===== config.mk =====
export PLATFORM = asap7
export DESIGN_NAME = weight_monitor_flat
export DESIGN_NICKNAME = d
export VERILOG_FILES = /design/src/rtl/elevator_pkg.sv /design/src/rtl/weight_monitor_if.sv /design/src/rtl/sync_edge.sv /design/src/rtl/weight_monitor.sv /design/src/flat_wrapper.sv
export SDC_FILE = /design/constraint.sdc
export NUM_CORES = 1
export LEC_CHECK = 0
export ABC_AREA = 1
export BUFFER_PORTS_ARGS = -buffer_cell BUFx2_ASAP7_75t_R
export CAP_MARGIN = 20
export CORE_MARGIN = 2
export CORE_UTILIZATION = 54
export CORNER = BC
export CTS_CLUSTER_SIZE = 40
export DETAILED_ROUTE_END_ITERATION = 8
export PLACE_DENSITY = 0.75
export SLEW_MARGIN = 0
export SYNTH_ARGS = -nofsm -noshare
export SYNTH_HDL_FRONTEND = slang
export SYNTH_SLANG_ARGS = --single-unit

===== constraint.sdc =====
# times in ps, capacitances in fF
create_clock -name clk -period 320 [get_ports clk]
set_clock_uncertainty 10 [all_clocks]
set_input_delay 64 -clock clk [delete_from_list [all_inputs] [get_ports clk]]
set_output_delay 64 -clock clk [all_outputs]
set_load 2 [all_outputs]

===== src/rtl/elevator_pkg.sv =====
// Shared elevator definitions used by the weight monitor and the door controller.
// Holds the load-monitor state encoding and the default load limits.
package elevator_pkg;

  typedef logic [1:0] wm_state_t;

  localparam wm_state_t ST_NORMAL = 2'd0;
  localparam wm_state_t ST_WARN   = 2'd1;
  localparam wm_state_t ST_OVER   = 2'd2;

  localparam int unsigned DEFAULT_COUNT_W = 8;
  localparam int unsigned DEFAULT_LIMIT   = 10;
  localparam int unsigned DEFAULT_HYST    = 2;

endpackage


===== src/rtl/weight_monitor_if.sv =====
// Signal bundle between the weight sensor front-end / car controller and the
// load monitor.
//   master: drives clear, door_open, weight_inc, weight_dec; reads status
//   slave : the monitor; reads the controls, drives load_count and flags
interface weight_monitor_if
  import elevator_pkg::*;
#(
  parameter int unsigned COUNT_W = DEFAULT_COUNT_W
);
  logic               clear;
  logic               door_open;
  logic               weight_inc;
  logic               weight_dec;
  logic [COUNT_W-1:0] load_count;
  logic               weight_limit_exceeded;
  logic               near_limit;
  logic               door_hold;
  logic               underflow_err;

  modport master (
    output clear, door_open, weight_inc, weight_dec,
    input  load_count, weight_limit_exceeded, near_limit, door_hold, underflow_err
  );

  modport slave (
    input  clear, door_open, weight_inc, weight_dec,
    output load_count, weight_limit_exceeded, near_limit, door_hold, underflow_err
  );
endinterface


===== src/rtl/sync_edge.sv =====
// Multi-flop synchroniser followed by a registered rising-edge detector.
//   clk, weight_flip_reset : clock and async active-high reset
//   clear                  : synchronous clear, same effect as reset
//   din                    : asynchronous input level
//   pulse                  : one-cycle pulse per rising edge of din
module sync_edge #(
  parameter int unsigned STAGES = 2
) (
  input  logic clk,
  input  logic weight_flip_reset,
  input  logic clear,
  input  logic din,
  output logic pulse
);
  logic [STAGES-1:0] sync_q;
  logic [STAGES-1:0] fill_q;
  logic              hist_q;
  logic              armed_q;

  // fill_q/armed_q keep the detector quiet until the history flop holds a
  // real post-reset sample, so an input held high across reset is not
  // mistaken for a new edge.
  always_ff @(posedge clk or posedge weight_flip_reset) begin
    if (weight_flip_reset) begin
      sync_q  <= '0;
      fill_q  <= '0;
      hist_q  <= 1'b0;
      armed_q <= 1'b0;
      pulse   <= 1'b0;
    end else if (clear) begin
      sync_q  <= '0;
      fill_q  <= '0;
      hist_q  <= 1'b0;
      armed_q <= 1'b0;
      pulse   <= 1'b0;
    end else begin
      sync_q  <= {sync_q[STAGES-2:0], din};
      fill_q  <= {fill_q[STAGES-2:0], 1'b1};
      hist_q  <= sync_q[STAGES-1];
      armed_q <= fill_q[STAGES-1];
      pulse   <= sync_q[STAGES-1] & ~hist_q & armed_q;
    end
  end
endmodule


===== src/rtl/weight_monitor.sv =====
// Elevator car load monitor: saturating up/down load count while the door is
// open, overload flag with hysteresis, near-limit warning, door-hold request.
//   clk, weight_flip_reset : clock and async active-high reset
//   bus (slave)            : clear/door_open/weight_inc/weight_dec in,
//                            load_count and status flags out (all registered)
//
// state     | meaning
// ----------+-----------------------------------------------------------
// ST_NORMAL | load below warning threshold
// ST_WARN   | load at or above LIMIT-WARN_MARGIN, not overloaded
// ST_OVER   | overloaded; held until load <= LIMIT-HYST
module weight_monitor
  import elevator_pkg::*;
#(
  parameter int unsigned COUNT_W     = DEFAULT_COUNT_W,
  parameter int unsigned LIMIT       = DEFAULT_LIMIT,
  parameter int unsigned HYST        = DEFAULT_HYST,
  parameter int unsigned WARN_MARGIN = 1,
  parameter int unsigned SYNC_STAGES = 2
) (
  input  logic            clk,
  input  logic            weight_flip_reset,
  weight_monitor_if.slave bus
);
  if (LIMIT + 1 > (2 ** COUNT_W) - 1) begin : g_chk_width
    $error("weight_monitor: LIMIT+1 does not fit in COUNT_W bits");
  end
  if (HYST == 0 || HYST > LIMIT) begin : g_chk_hyst
    $error("weight_monitor: HYST must be in 1..LIMIT");
  end
  if (WARN_MARGIN >= LIMIT) begin : g_chk_warn
    $error("weight_monitor: WARN_MARGIN must be below LIMIT");
  end
  if (SYNC_STAGES < 2) begin : g_chk_sync
    $error("weight_monitor: SYNC_STAGES must be at least 2");
  end

  localparam logic [COUNT_W-1:0] CNT_MAX = COUNT_W'(LIMIT + 1);
  localparam logic [COUNT_W-1:0] LIM     = COUNT_W'(LIMIT);
  localparam logic [COUNT_W-1:0] WARN_TH = COUNT_W'(LIMIT - WARN_MARGIN);
  localparam logic [COUNT_W-1:0] CLR_TH  = COUNT_W'(LIMIT - HYST);

  logic [SYNC_STAGES-1:0] door_sync_q;
  logic                   door_s;
  logic                   inc_p;
  logic                   dec_p;

  logic [COUNT_W-1:0] count_q, count_nx;
  wm_state_t          state_q, state_nx;
  logic               uflow_q, uflow_nx;
  logic               over_q;
  logic               near_q;

  sync_edge #(.STAGES(SYNC_STAGES)) u_sync_inc (
    .clk               (clk),
    .weight_flip_reset (weight_flip_reset),
    .clear             (bus.clear),
    .din               (bus.weight_inc),
    .pulse             (inc_p)
  );

  sync_edge #(.STAGES(SYNC_STAGES)) u_sync_dec (
    .clk               (clk),
    .weight_flip_reset (weight_flip_reset),
    .clear             (bus.clear),
    .din               (bus.weight_dec),
    .pulse             (dec_p)
  );

  always_ff @(posedge clk or posedge weight_flip_reset) begin
    if (weight_flip_reset) begin
      door_sync_q <= '0;
    end else if (bus.clear) begin
      door_sync_q <= '0;
    end else begin
      door_sync_q <= {door_sync_q[SYNC_STAGES-2:0], bus.door_open};
    end
  end

  assign door_s = door_sync_q[SYNC_STAGES-1];

  always_comb begin
    count_nx = count_q;
    uflow_nx = uflow_q;
    if (door_s && inc_p && !dec_p) begin
      if (count_q != CNT_MAX) count_nx = count_q + COUNT_W'(1);
    end else if (door_s && dec_p && !inc_p) begin
      if (count_q == '0) uflow_nx = 1'b1;
      else               count_nx = count_q - COUNT_W'(1);
    end

    state_nx = state_q;
    case (state_q)
      ST_OVER: begin
        if (count_nx <= CLR_TH) state_nx = (count_nx >= WARN_TH) ? ST_WARN : ST_NORMAL;
      end
      default: begin
        if (count_nx > LIM)           state_nx = ST_OVER;
        else if (count_nx >= WARN_TH) state_nx = ST_WARN;
        else                          state_nx = ST_NORMAL;
      end
    endcase
  end

  always_ff @(posedge clk or posedge weight_flip_reset) begin
    if (weight_flip_reset) begin
      count_q <= '0;
      state_q <= ST_NORMAL;
      uflow_q <= 1'b0;
      over_q  <= 1'b0;
      near_q  <= 1'b0;
    end else if (bus.clear) begin
      count_q <= '0;
      state_q <= ST_NORMAL;
      uflow_q <= 1'b0;
      over_q  <= 1'b0;
      near_q  <= 1'b0;
    end else begin
      count_q <= count_nx;
      state_q <= state_nx;
      uflow_q <= uflow_nx;
      over_q  <= (state_nx == ST_OVER);
      near_q  <= (state_nx == ST_WARN);
    end
  end

  assign bus.load_count            = count_q;
  assign bus.weight_limit_exceeded = over_q;
  assign bus.door_hold             = over_q;
  assign bus.near_limit            = near_q;
  assign bus.underflow_err         = uflow_q;
endmodule

===== src/flat_wrapper.sv =====
// flat-port wrapper written by rule: the top's interface ports become plain ports
module weight_monitor_flat import elevator_pkg::*;
#(
  parameter int unsigned COUNT_W     = DEFAULT_COUNT_W,
  parameter int unsigned LIMIT       = DEFAULT_LIMIT,
  parameter int unsigned HYST        = DEFAULT_HYST,
  parameter int unsigned WARN_MARGIN = 1,
  parameter int unsigned SYNC_STAGES = 2
)
  (clk, weight_flip_reset, bus_clear, bus_door_open, bus_weight_inc, bus_weight_dec, bus_load_count, bus_weight_limit_exceeded, bus_near_limit, bus_door_hold, bus_underflow_err);
  weight_monitor_if #(.COUNT_W(COUNT_W)) bus_i ();
  input  logic clk;
  input  logic weight_flip_reset;
  input wire logic [$bits(bus_i.clear)-1:0] bus_clear;
  input wire logic [$bits(bus_i.door_open)-1:0] bus_door_open;
  input wire logic [$bits(bus_i.weight_inc)-1:0] bus_weight_inc;
  input wire logic [$bits(bus_i.weight_dec)-1:0] bus_weight_dec;
  output wire logic [$bits(bus_i.load_count)-1:0] bus_load_count;
  output wire logic [$bits(bus_i.weight_limit_exceeded)-1:0] bus_weight_limit_exceeded;
  output wire logic [$bits(bus_i.near_limit)-1:0] bus_near_limit;
  output wire logic [$bits(bus_i.door_hold)-1:0] bus_door_hold;
  output wire logic [$bits(bus_i.underflow_err)-1:0] bus_underflow_err;
  assign bus_i.clear = bus_clear;
  assign bus_i.door_open = bus_door_open;
  assign bus_i.weight_inc = bus_weight_inc;
  assign bus_i.weight_dec = bus_weight_dec;
  assign bus_load_count = bus_i.load_count;
  assign bus_weight_limit_exceeded = bus_i.weight_limit_exceeded;
  assign bus_near_limit = bus_i.near_limit;
  assign bus_door_hold = bus_i.door_hold;
  assign bus_underflow_err = bus_i.underflow_err;
  weight_monitor #(.COUNT_W(COUNT_W), .LIMIT(LIMIT), .HYST(HYST), .WARN_MARGIN(WARN_MARGIN), .SYNC_STAGES(SYNC_STAGES)) u_core (.clk(clk), .weight_flip_reset(weight_flip_reset), .bus(bus_i));
endmodule

After elaboration in Yosys (flattened, before gate mapping)
Index checks and enable logic that the tools add are counted.

Output and inout port bits: 12. Register bits: 29. Input bits: 6.

Bitwise logic cells: 6. Equality and inequality tests: 5. $add $sub $neg: 2. Reduce and logical (&&, ||, !) cells: 10. Mux-type cells: 27. $lt $le $gt $ge: 3.

Operator list (number): $mux 8 (5); $mux 2 (9); $mux 1 (13); $add 8x1->8 const B (1); $ge 8x4->1 const B (1); $gt 8x4->1 const B (1); $le 8x4->1 const B (1); $logic_not 8->1 (1); $ne 8x4->1 const B (1); $sub 8x1->8 const B (1); $and 1x1->1 (4); $eq 2x2->1 const B (2); $logic_and 1x1->1 (4); $reduce_bool 2->1 (2); $reduce_and 3->1 (1); $eq 2x1->1 const B (1); $logic_not 1->1 (2); $ne 2x2->1 const B (1); $not 1->1 (2).

Logic depth before layout (Yosys ltp)
Gate-level depths: netlist of run 1.

Depth after elaboration: 10. Depth in mapped cells: 13.

Hierarchy
From an unflattened synthesis of run 1, not the netlist that was laid out.

Cell total of the unflattened synthesis: 206. Area total of the unflattened synthesis: 27.265 µm².

By module, submodules not included: weight_monitor (sequential area each 4.928 µm², times used 1, area each 19.887 µm², cells each 164); sync_edge (sequential area each 2.654 µm², times used 2, area each 3.689 µm², cells each 21).

Worst setup path after synthesis of run 1
OpenSTA, ideal clock, no wires.

Kind: reg-to-reg. Start point: reg u_core.door_sync_q[1]. End point: reg u_core.state_q[0]. Setup time: 15.0 ps. Path buffers: 0. Arrival time: 201.5 ps. Stages on the path, launching flop included: 11. Setup slack: 93.5 ps. Cells stage by stage: DFFASRHQNx1 -> NOR2x1 -> NAND2x1 -> NOR2x1 -> AOI21x1 -> NAND2x1 -> NAND2x1 -> NOR2x1 -> NAND2x1 -> AOI21x1 -> NOR2x2.

Cells in the longest elaborated chain, start to end: 9. Elaborated cells on any way between the ends: 14. Those cells by class: order compare: 3; mux: 7; reduce/logical: 4.

RTL lines: start: declaration (RTL line weight_monitor.sv:43) `logic [SYNC_STAGES-1:0] door_sync_q;`; start signal: assignment (RTL line weight_monitor.sv:76) `door_sync_q <= {door_sync_q[SYNC_STAGES-2:0], bus.door_open};`; $logic_and 1x1->1 (2 in a row) (RTL line weight_monitor.sv:87) `end else if (door_s && dec_p && !inc_p) begin`; $mux 8 (RTL line weight_monitor.sv:87); $mux 8 (*) (RTL line weight_monitor.sv:85) `if (door_s && inc_p && !dec_p) begin`; $ge 8x4->1 (RTL line weight_monitor.sv:95, weight_monitor.sv:99); $mux 1 (RTL line weight_monitor.sv:95, weight_monitor.sv:99); $mux 2 (on tied branches) (RTL line weight_monitor.sv:98, weight_monitor.sv:95); $mux 2 (*) (RTL line weight_monitor.sv:93) `case (state_q)`; $mux 2 (*) (RTL line weight_monitor.sv:112) `end else if (bus.clear) begin`; end signal: assignment (RTL line weight_monitor.sv:120) `state_q <= state_nx;`; end: declaration (RTL line weight_monitor.sv:49) `wm_state_t state_q, state_nx;`.

Every way passes the cells marked *; elsewhere a longest branch is shown, timed or not. A chain may end at the register's enable or synchronous reset.

Worst setup path after layout of run 1
Start point: reg u_core.count_q[0], in the netlist u_core.bus.load_count[0]. End point: reg u_core.state_q[1].

Cells in the longest elaborated chain, start to end: 8. Elaborated cells on any way between the ends: 14. Those cells by class: add/sub: 2; order compare: 2; eq/ne: 1; mux: 8; reduce/logical: 1.

RTL lines: start: declaration (RTL line weight_monitor.sv:48) `logic [COUNT_W-1:0] count_q, count_nx;`; start signal: assignment (RTL line weight_monitor.sv:119) `count_q <= count_nx;`; $sub 8x1->8 / $logic_not 8->1 (equally long branches) (RTL line weight_monitor.sv:89, weight_monitor.sv:88); $mux 8 (RTL line weight_monitor.sv:88) `if (count_q == '0) uflow_nx = 1'b1;`; $mux 8 (RTL line weight_monitor.sv:87); $mux 8 (*) (RTL line weight_monitor.sv:85); $gt 8x4->1 / $le 8x4->1 (equally long branches) (RTL line weight_monitor.sv:98, weight_monitor.sv:95); $mux 2 (on tied branches) (RTL line weight_monitor.sv:98, weight_monitor.sv:95); $mux 2 (*) (RTL line weight_monitor.sv:93); $mux 2 (*) (RTL line weight_monitor.sv:112).

Marked as above.

==> results of run 1 <==
[how the worst min path moves through the flow]
| stage | start | depth (start not counted) | to |
|---|---|---|---|
| final | u_core.u_sync_dec.sync_q[0]$_DFF_PP0_ | 1 | u_core.u_sync_dec.sync_q[1]$_DFF_PP0_ |
| after global routing | bus_weight_inc | 2 | u_core.u_sync_inc.sync_q[0]$_DFF_PP0_ |
| after CTS | bus_door_open | 2 | u_core.door_sync_q[0]$_DFF_PP0_ |
| after detailed placement | u_core.u_sync_dec.sync_q[0]$_DFF_PP0_ | 1 | u_core.u_sync_dec.sync_q[1]$_DFF_PP0_ |
| after global placement | u_core.door_sync_q[0]$_DFF_PP0_ | 1 | u_core.door_sync_q[1]$_DFF_PP0_ |
| after floorplan | u_core.door_sync_q[0]$_DFF_PP0_ | 1 | u_core.door_sync_q[1]$_DFF_PP0_ |
[cell usage after synthesis]
| library cell | number |
|---|---|
| NOR2x2 | 9 |
| INVx3 | 3 |
| NAND2x1 | 22 |
| AND2x2 | 10 |
| BUFx4f | 1 |
| INVx2 | 3 |
| INVx4 | 1 |
| NOR3x2 | 1 |
| AO21x1 | 1 |
| AND3x1 | 3 |
| DFFASRHQNx1 | 24 |
| NAND3x1 | 5 |
| TIEHIx1 | 1 |
| NOR2x1 | 29 |
| OAI21x1 | 19 |
| NAND2x2 | 12 |
| NOR3x1 | 1 |
| BUFx2 | 3 |
| BUFx3 | 2 |
| INVx1 | 28 |
| AOI21x1 | 18 |
| XOR2x2 | 3 |
| NAND3x2 | 1 |
| BUFx6f | 5 |
[per-layer routing]
metal / global-route usage / up-vias
M7: 0 / -
M6: 0 / 0
M5: 0.00872 / 0
M4: 0.0127 / 14
M3: 0.0919 / 56
M2: 0.101 / 893
M1: - / 655
[per-stage QoR]
step	setup slack, ps	hold slack, ps
after detailed placement	64.7	26.7
after floorplan	93.5	25.7
after global placement	66.6	26.0
after CTS	61.9	26.1
final	60.0	26.1
after global routing	48.4	24.2
[cell type report]
class | count | area (sq um) | share of cell area
multi-input combinational | 134 | 15.1 | 0.505
sequential | 24 | 9.10 | 0.305
inverter | 35 | 1.71 | 0.0571
tap | 50 | 1.46 | 0.0488
timing repair buffer | 17 | 1.24 | 0.0415
tie | 24 | 1.05 | 0.0352
clock buffer | 3 | 0.219 | 0.00732
[kinds of logic after synthesis]
kind of cell / synth area share
buffers and inverters: 0.108
DFF: 0.335
xor gates and xnor gates: 0.0177
AOI/OAI and AO/OA: 0.162
other: 0.00161
and+or+nand+nor: 0.376
[state kept, by name, summed over array words and instances (netlist names), 2 cells and up]
signal                    flops
u_core.bus.load_count         8
u_core.door_sync_q            2
u_core.state_q                2
u_core.u_sync_dec.sync_q      2
u_core.u_sync_inc.sync_q      2
[power breakdown]
part           internal (W)  switching [W]  total [W]  leakage, nW
clock network     0.0000129      0.0000321  0.0000450        0.130
logic            0.00000290     0.00000914  0.0000121         13.3
registers         0.0000691     0.00000148  0.0000706         2.47
total             0.0000850      0.0000427   0.000128         15.9
[layout by cell type (no fill, tap or decap), types with 9 or more instances in the layout]
master / instances
OAI21x1: 19
TIEHIx1: 24
INVx1: 28
BUFx2: 20
AOI21x1: 18
NOR2x1: 29
NAND2x1: 22
NAND2x2: 12
AND2x2: 10
NOR2x2: 9
DFFASRHQNx1: 24
==> out/qor.csv, run 1 <==
stage;metric;value;unit
status;status;finished clean;
yosys;Synth area leaders;DFFASRHQNx1 (33%), NOR2x1 (9.3%), OAI21x1 (8.2%);
floorplanning;total core area;47.4;sq um
sta;Final Slew Violations;0;
sta;RSZ-0062 raised after global routing;false;
clock_network;H-tree Lvls;1;
setup_path;CP Data Arrival Time;274;ps
global_routing;largest net degree at the start of global routing;25;
routing;M3 wire length;221;um
yosys;Cell variety after synth;24;
floorplanning;DIE AREA;123;sq um
layout;# diodes;0;
setup_path;Reg2Reg Depth;10;
global_routing;Total GRT Usage;0.0445;
setup_path;worst reg2reg path startpoint;u_core.bus.load_count[0]$_DFF_PP0_;
yosys;Yosys reg bits;24;
pwr;Leakage Power;15.9;nW
placed_design;placed cells;284;
yosys;Seq/Total Area, Yosys;0.335;
yosys;largest area contributor in the netlist;DFFASRHQNx1;
layout;post-route cell area;29.9;sq um
yosys;YS warnings;1;
pwr;pwr dens;4280;nW/um^2
routing;Initial DRT Pass Iterations;2;
routing;DRC Markers;0;
clock_network;hold buffer count at cts;0;
routing;final wirelength;428;um
placed_design;RD Place Congestion;0.559;
setup_path;CP required;334;ps
sta;Slew @ Worst Pin;147;ps
setup_path;delay-heaviest family, CP;simple AND/OR/NAND/NOR gates;
placed_design;input/output buffers;17;
pwr;maximum VDD drop;1380;uV
routing;wire per inst;1.49;um
yosys;syn_area_per_cell;0.133;sq um
setup_path;Startpoint Class;flip-flop;
placed_design;dpl cell area;29.6;sq um
setup_path;Worst setup EP type;flip-flop;
global_routing;GR Overflow Total;0;
setup_path;Buf/Inv on CP;0;
routing;M2 wire length;170;um
floorplanning;Horiz. Die Dim;11.1;um
routing;routed wl M4;28;um
sta;Setup-failing EPs final;0;
routing;Via density;5.64;
setup_path;Slowest-stage cell, CP;DFFASRHQNx1;
global_routing;first-pass GRT wire length;717;um
sta;Rel. slew slack;0.542;
sta;fin crit share;0.813;
layout;Area Overhead vs Synth;9.87;%
floorplanning;initial core utilization;0.574;
routing;vias;1618;
clock_network;Clock Latency Late Sink;36;ps
clock_network;CTS tree;built;
sta;Final min period;260;ps
clock_network;root buf cell;BUFx2;
pwr;total power;0.000128;W
setup_path;sequence of cells on the critical path;NOR2x2, NAND3x2, NOR2x2, NAND2x2, NAND2x1, NAND2x1, NOR2x1, NAND2x1, AOI21x1, NOR2x2;
setup_path;Crit. Startpoint;u_core.bus.load_count[0]$_DFF_PP0_;
setup_path;Worst Path Max Fanout;6;
setup_path;Reg2Reg Setup Slack;60;ps
sta;Fin. Hold Viols;0;
flow_run;max-cap violation count;0;
layout;final core utilization;0.630;
layout;Final Non-Filler Cells;287;
setup_path;Crit path depth;10;
yosys;Cell Area, Synth;27.2;sq um
sta;Sum Neg Setup Slack;0;ps
hold_path;worst min path class;reg -> reg;
routing;DR iter-0 viols;65;
layout;# nets final;245;
floorplanning;Chip Height;11.1;um
setup_path;critical path's largest stage delay;69;ps
yosys;Yosys top cell area share;0.335;
layout;# fillers;273;
setup_path;Crit Reg-Reg Endpoint;u_core.state_q[1]$_DFF_PP0_;
setup_path;Crit Path Category;reg -> reg;
sta;Peak Freq;3.85;GHz
clock_network;TritonCTS buffer count;3;
clock_network;post-cts sizing count;0;
clock_network;number of setup buffers added after CTS;0;
clock_network;TritonCTS sink count;24;
layout;share of layout cells above drive strength 1;0.266;
yosys;cell count after synthesis;205;
clock_network;Reg clk slew, reported paths;29;ps
placed_design;HPWL Detailed;363;um
routing;Max Used Layer;M5;
routing;Post-DRT Antenna Nets;0;
clock_network;CTS max path bufs;2;
floorplanning;# IOs;18;
setup_path;crit path capture;u_core.state_q[1]$_DFF_PP0_;
global_routing;number of global-route vias before repair;1528;
floorplanning;Core Rows;25;
(Power assumes the default switching activity.)
==> run 2, diff against run 1 <==
Settings changed: ABC_AREA 1 to 0, PLACE_DENSITY 0.75 to 0.76.
Clock period 320 ps to 250 ps, I/O delays scaled along.
==> run 2 against run 1 <==
Flip-flop and latch count is the same. Via count fell by 9.3%. Final area decreased by 17%. Largest cell class unchanged. Critical path depth is 3 lower. Critical endpoint unchanged. Clock power rose by 69%.
==> out/qor.csv, run 2 <==
stage;metric;value;unit;change
routing;wire per inst;1.66;um;+11%
routing;DR iter-0 viols;42;;-35%
setup_path;CP Data Arrival Time;258;ps;-16 ps
clock_network;TritonCTS sink count;24;;unchanged
setup_path;Startpoint Class;flip-flop;;
setup_path;Crit Path Category;reg -> reg;;
clock_network;Clock Latency Late Sink;36;ps;about the same
yosys;largest area contributor in the netlist;DFFASRHQNx1;;
placed_design;dpl cell area;24.2;sq um;-18%
setup_path;sequence of cells on the critical path;OR4x1, OR4x2, OA22x2, OA211x2, AND4x2, AND2x4, AOI211x1;;
clock_network;TritonCTS buffer count;3;;unchanged
global_routing;largest net degree at the start of global routing;25;;unchanged
sta;Setup-failing EPs final;0;;unchanged
pwr;clock power share;0.418;;+0.066
yosys;Seq/Total Area, Yosys;0.448;;+0.113
placed_design;HPWL Detailed;324;um;-11%
flow_run;max-cap violation count;0;;unchanged
yosys;Synth area leaders;DFFASRHQNx1 (45%), NOR2x1 (7.8%), INVx1 (4.1%);;
setup_path;Crit. Startpoint;u_core.bus.load_count[1]$_DFF_PP0_;;
setup_path;worst reg2reg path startpoint;u_core.bus.load_count[1]$_DFF_PP0_;;
sta;Peak Freq;4.09;GHz;+6.3%
layout;# diodes;0;;unchanged
placed_design;input/output buffers;17;;unchanged
setup_path;Slowest-stage cell, CP;DFFASRHQNx1;;
pwr;pwr dens;7310;nW/um^2;+71%
pwr;Combinational Power Share;0.087;;-0.007
placed_design;RD Place Congestion;0.528;;-5.5%
layout;Area Overhead vs Synth;22.7;%;
status;status;finished clean;;
global_routing;number of global-route vias before repair;1394;;-8.8%
yosys;Async SR Flop Fraction;1.00;;unchanged
setup_path;critical path's largest stage delay;54;ps;-16 ps
yosys;ys flop type;DFFASRHQNx1;;
floorplanning;Chip Height;10.1;um;-8.7%
yosys;syn_area_per_cell;0.143;sq um;+7.9%
global_routing;routing usage on M2;0.0960;;-0.00461
floorplanning;Horiz. Die Dim;10.1;um;-8.7%
clock_network;H-tree Lvls;1;;unchanged
sta;Final Slew Violations;0;;unchanged
sta;fin crit share;0.978;;+0.165
clock_network;post-cts sizing count;0;;unchanged
yosys;Yosys top cell area share;0.448;;+0.113
pwr;Reg power frac;0.495;;-0.058
routing;final wirelength;395;um;-7.7%
yosys;Cell Area, Synth;20.3;sq um;-25%
routing;Post-DRT Antenna Nets;0;;unchanged
layout;commonest non-fill, non-tap cells in the layout;DFFASRHQNx1 (24), TIEHIx1 (24), BUFx2 (20);;
global_routing;GR Overflow Total;0;;unchanged
sta;Fin. Hold Viols;0;;unchanged
floorplanning;# IOs;18;;unchanged
routing;DRC Markers;0;;unchanged
sta;Slew @ Worst Pin;141;ps;-5.70 ps
yosys;Synth top cells by count;DFFASRHQNx1 (24), INVx1 (19), NOR2x1 (18);;
setup_path;Buf/Inv on CP;0;;unchanged
layout;max FFs per register;8;;unchanged
global_routing;M4 usage;0.0177;;+0.00499
setup_path;Worst setup EP type;flip-flop;;
sta;Final min period;244;ps;-15.5 ps
routing;vias;1468;;-9.3%
clock_network;CTS max path bufs;2;;unchanged
yosys;YS warnings;1;;unchanged
yosys;cell count after synthesis;142;;-31%
pwr;Psw;0.0000552;W;+29%
yosys;count leader, synth;DFFASRHQNx1;;
global_routing;first-pass GRT wire length;638;um;-11%
pwr;total power;0.000182;W;+43%
floorplanning;Core Rows;22;;-12%
clock_network;CTS tree;built;;
layout;post-route cell area;24.9;sq um;-17%
sta;Rel. slew slack;0.560;;+0.0178
global_routing;most used routing layer;M3;;
setup_path;Worst Path Max Fanout;6;;unchanged
floorplanning;DIE AREA;103;sq um;-17%
routing;Initial DRT Pass Iterations;2;;unchanged
global_routing;Total GRT Usage;0.0482;;+0.00372
yosys;Yosys reg bits;24;;unchanged
setup_path;delay-heaviest family, CP;simple AND/OR/NAND/NOR gates;;
layout;# nets final;201;;-18%
pwr;internal power;0.000127;W;+49%
layout;share of layout cells above drive strength 1;0.330;;+0.0641
routing;Via density;6.17;;+9.4%
floorplanning;initial core utilization;0.565;;-0.00819
global_routing;M3 Usage GRT;0.108;;+0.0158
hold_path;launch point of the worst hold path;bus_weight_dec;;
clock_network;root buf cell;BUFx2;;
clock_network;Reg clk slew, reported paths;29;ps;about the same
pwr;Leakage Power;13.8;nW;-13%
floorplanning;total core area;35.9;sq um;-24%
pwr;maximum VDD drop;1930;uV;+40%
setup_path;CP required;264;ps;-70 ps
hold_path;worst min path class;in -> reg;;
pwr;Net Sw Frac;0.303;;-0.0312
yosys;Cell variety after synth;37;;+54%
[run 2: cell count changes in the layout (fill, tap and decap cells not counted), sizes merged, moves of 8 or more]
cell	previous run	this run
NAND2	34	8
BUF	20	39
NOR2	38	19
INV	35	19
AND4	0	8
AOI21	18	1
OAI21	19	1
[run 2: worst register-to-register path, delay by kind of cell, from the launching register on]
family          cells  stage delay (ps)
compound gates      3               60
flops               1               54
simple gates        4              109
[run 2: logic make-up after synthesis]
family	Yosys count	synth area share
flip-flops	24	0.448
XOR/XNOR	1	0.00790
AO/OA/AOI/OAI	24	0.154
AND/OR/NAND/NOR	63	0.304
buffers and inverters	29	0.0847
other	1	0.00215
[run 2: power by group through the flow]
stage	sequential [W]	clock [W]	combinational, W
after floorplan	0.0000929	0	0.0000127
after global placement	0.0000929	0	0.0000154
after detailed placement	0.0000930	0	0.0000155
after CTS	0.0000902	0.0000770	0.0000156
after global routing	0.0000903	0.0000809	0.0000167
final	0.0000901	0.0000762	0.0000158
[run 2: routing by layer]
metal	routed length (um)	up-vias	part of all wire
M7	0	-	0
M6	0	0	0
M5	7	0	0.018
M4	36	10	0.091
M3	216	81	0.55
M2	135	812	0.34
M1	-	565	-
[run 2: worst paths after layout]
| kind | to | cells past startpoint | slack (ps) |
|---|---|---|---|
| setup / recovery | u_core.state_q[1]$_DFF_PP0_ | 7 | 6 |
| hold / removal | u_core.u_sync_dec.sync_q[0]$_DFF_PP0_ | 2 | 12 |
| setup reg to reg | u_core.state_q[1]$_DFF_PP0_ | 7 | 6 |
| hold reg to reg | u_core.u_sync_dec.fill_q[1]$_DFF_PP0_ | 1 | 24 |
| max in group asynchronous | u_core.door_sync_q[1]$_DFF_PP0_ | 2 | 173 |
| min in group asynchronous | u_core.u_sync_dec.sync_q[1]$_DFF_PP0_ | 2 | 34 |
[run 2: layout make-up]
class	count	area, sq um
repair buffers	35	2.81
clock buffers	4	0.394
multi-input cells	88	9.45
tie cells	24	1.05
flip-flops and latches	24	9.10
well taps	44	1.28
fillers	193	11.0
inverters	19	0.831
[run 2: through the flow]
step / std cells / hold slack, ps / setup TNS, ps / setup WS, ps / utilization
2_1_floorplan: 165 / 25.7 / 0 / 8.92 / -
3_3_place_gp: 230 / 26.0 / 0 / 6.54 / 0.673
3_5_place_dp: 230 / 26.5 / 0 / 3.28 / 0.673
4_1_cts: 234 / 11.9 / 0 / 0.574 / 0.684
5_1_grt: 238 / 10.2 / -0.00855 / -0.00855 / 0.694
6_report: 238 / 11.6 / 0 / 5.50 / 0.694
[run 2: timing repair]
action | CTS | global route
hold buffers | 0 | 0
setup endpoints to repair | 0 | 2
setup buffers | 0 | 4
==> run 3, diff against run 2 <==
Settings changed: CORE_UTILIZATION 54 to 30, PLACE_DENSITY 0.76 to default.
==> run 3 against run 2 <==
Total power is 7.2% lower. Fmax rose by 0.42%. Die area increased by 46%. Final area grew 0.18%. Flip-flop and latch count unchanged. Non-clock buffer count decreased by 3. Worst setup slack improved by 1.0 ps. Global-route usage decreased by 1.7 points.
==> out/qor.csv, run 3 (synthesis results as in run 2) <==
stage;metric;value;unit;change
placed_design;input/output buffers;17;;unchanged
routing;M2 wire length;170;um;+26%
sta;Fin. Hold Viols;0;;unchanged
layout;Final Non-Filler Cells;249;;+4.6%
sta;fin crit share;0.974;;-0.00413
sta;RSZ-0062 raised after global routing;false;;
flow_run;max-cap violation count;0;;unchanged
sta;final worst setup slack;6.53;ps;+1.03 ps
setup_path;Crit Path Category;reg -> reg;;
setup_path;Worst setup EP type;flip-flop;;
layout;# diodes;0;;unchanged
layout;Area Overhead vs Synth;22.9;%;
placed_design;pre-CTS WS;12.5;ps;+9.24 ps
placed_design;RD Place Congestion;0.575;;+8.8%
routing;M3 wire length;170;um;-21%
hold_path;worst min path class;in -> reg;;
floorplanning;DIE AREA;150;sq um;+46%
layout;share of layout cells above drive strength 1;0.319;;-0.0105
setup_path;Startpoint Class;flip-flop;;
floorplanning;# IOs;18;;unchanged
sta;Setup-failing EPs final;0;;unchanged
sta;Slew @ Worst Pin;145;ps;+4.28 ps
status;status;finished clean;;
clock_network;Clock Latency Late Sink;36;ps;about the same
layout;commonest non-fill, non-tap cells in the layout;DFFASRHQNx1 (24), TIEHIx1 (24), BUFx2 (20);;
floorplanning;Chip Height;12.2;um;+21%
floorplanning;Core Rows;29;;+32%
routing;final wirelength;384;um;-2.8%
placed_design;placed cells;245;;+6.5%
clock_network;post-cts sizing count;0;;unchanged
global_routing;GR Overflow Total;0;;unchanged
clock_network;Reg clk slew, reported paths;30;ps;about the same
routing;Initial DRT Pass Iterations;2;;unchanged
floorplanning;Horiz. Die Dim;12.2;um;+21%
sta;Rel. slew slack;0.547;;-0.0134
sta;Peak Freq;4.11;GHz;+0.42%
global_routing;M3 Usage GRT;0.0556;;-0.0521
clock_network;CTS max path bufs;2;;unchanged
routing;DR iter-0 viols;55;;+31%
clock_network;hold buffer count at cts;0;;unchanged
layout;# nets final;198;;-1.5%
global_routing;M4 usage;0.0122;;-0.00550
routing;routed wl M4;36;um;unchanged
global_routing;first-pass GRT wire length;628;um;-1.6%
routing;DRC Markers;0;;unchanged
setup_path;CP Data Arrival Time;257;ps;-2 ps
floorplanning;total core area;63.8;sq um;+78%
routing;wire per inst;1.54;um;-7.1%
clock_network;CTS tree;built;;
global_routing;most used routing layer;M2;;
clock_network;TritonCTS buffer count;3;;unchanged
global_routing;number of global-route vias before repair;1311;;-6.0%
layout;Multi-input gate area;9.45;sq um;unchanged
global_routing;Total GRT Usage;0.0313;;-0.0169
global_routing;largest net degree at the start of global routing;25;;unchanged
layout;final core utilization;0.391;;-0.303
layout;# fillers;331;;+72%
sta;Final Slew Violations;0;;unchanged
sta;Final min period;243;ps;-1.03 ps
pwr;maximum VDD drop;2050;uV;+5.7%
routing;Post-DRT Antenna Nets;0;;unchanged
placed_design;HPWL Detailed;310;um;-4.5%
clock_network;number of setup buffers added after CTS;0;;unchanged
routing;vias;1418;;-3.4%
clock_network;H-tree Lvls;1;;unchanged
floorplanning;initial core utilization;0.318;;-0.247
pwr;pwr dens;6780;nW/um^2;-7.3%
pwr;total power;0.000169;W;-7.2%
layout;max FFs per register;8;;unchanged
setup_path;Worst Path Max Fanout;5;;-1
setup_path;CP required;263;ps;about the same
global_routing;routing usage on M2;0.0775;;-0.0185
layout;Reg area;9.10;sq um;unchanged
routing;Via density;5.69;;-7.7%
clock_network;root buf cell;BUFx2;;
pwr;Leakage Power;13.1;nW;-4.9%
sta;Sum Neg Setup Slack;0;ps;unchanged
clock_network;TritonCTS sink count;24;;unchanged
==> run 3: cell count changes in the layout (fill, tap and decap cells not counted), sizes merged <==
cell,change
BUF,-4
INV,+1
==> run 3: area by class of cell <==
class / instances / area share
Timing Repair Buffer: 32 / 0.102
Tap cell: 58 / 0.0678
Clock inverter: 1 / 0.00292
Clock buffer: 3 / 0.00876
Tie cell: 24 / 0.0421
Multi-Input combinational cell: 88 / 0.379
Sequential cell: 24 / 0.364
Inverter: 19 / 0.0333
==> run 3: worst paths after layout <==
kind / start / endpoint / slack (ps) / cells past startpoint
worst max-delay path: u_core.bus.load_count[6]$_DFF_PP0_ / u_core.state_q[0]$_DFF_PP0_ / 7 / 7
worst min-delay path: bus_weight_dec / u_core.u_sync_dec.sync_q[0]$_DFF_PP0_ / 11 / 2
worst max register to register: u_core.bus.load_count[6]$_DFF_PP0_ / u_core.state_q[0]$_DFF_PP0_ / 7 / 7
worst min register to register: u_core.u_sync_inc.fill_q[0]$_DFF_PP0_ / u_core.u_sync_dec.fill_q[1]$_DFF_PP0_ / 23 / 1
max in group asynchronous: weight_flip_reset / u_core.u_sync_dec.armed_q$_DFF_PP0_ / 171 / 2
min in group asynchronous: weight_flip_reset / u_core.bus.underflow_err$_DFFE_PP0P_ / 33 / 2
==> run 3: metrics by stage <==
step	hold slack (ps)	cell area, sq um
floorplan	25.7	21.3
global placement	25.8	24.7
detailed placement	26.2	24.7
CTS	10.5	25.0
global route	8.69	25.0
finish	11.0	25.0
==> run 3: power by group <==
group          internal, W  switching, W
logic           0.00000398     0.0000116
registers        0.0000885    0.00000159
clock network    0.0000188     0.0000447
==> run 3: worst max-delay path: stages, from the launching register on <==
cell         delay [ps]
DFFASRHQNx1          57
AND4x1               29
AND4x1               31
OA21x2               19
OA211x2              23
OR2x2                16
AO21x1               16
AND5x1               28
==> run 3: per-layer routing <==
metal  share of wire  vias up
M7                 0        -
M4             0.094        7
M5             0.018        0
M6                 0        0
M2              0.44      778
M3              0.44       74
M1                 -      559
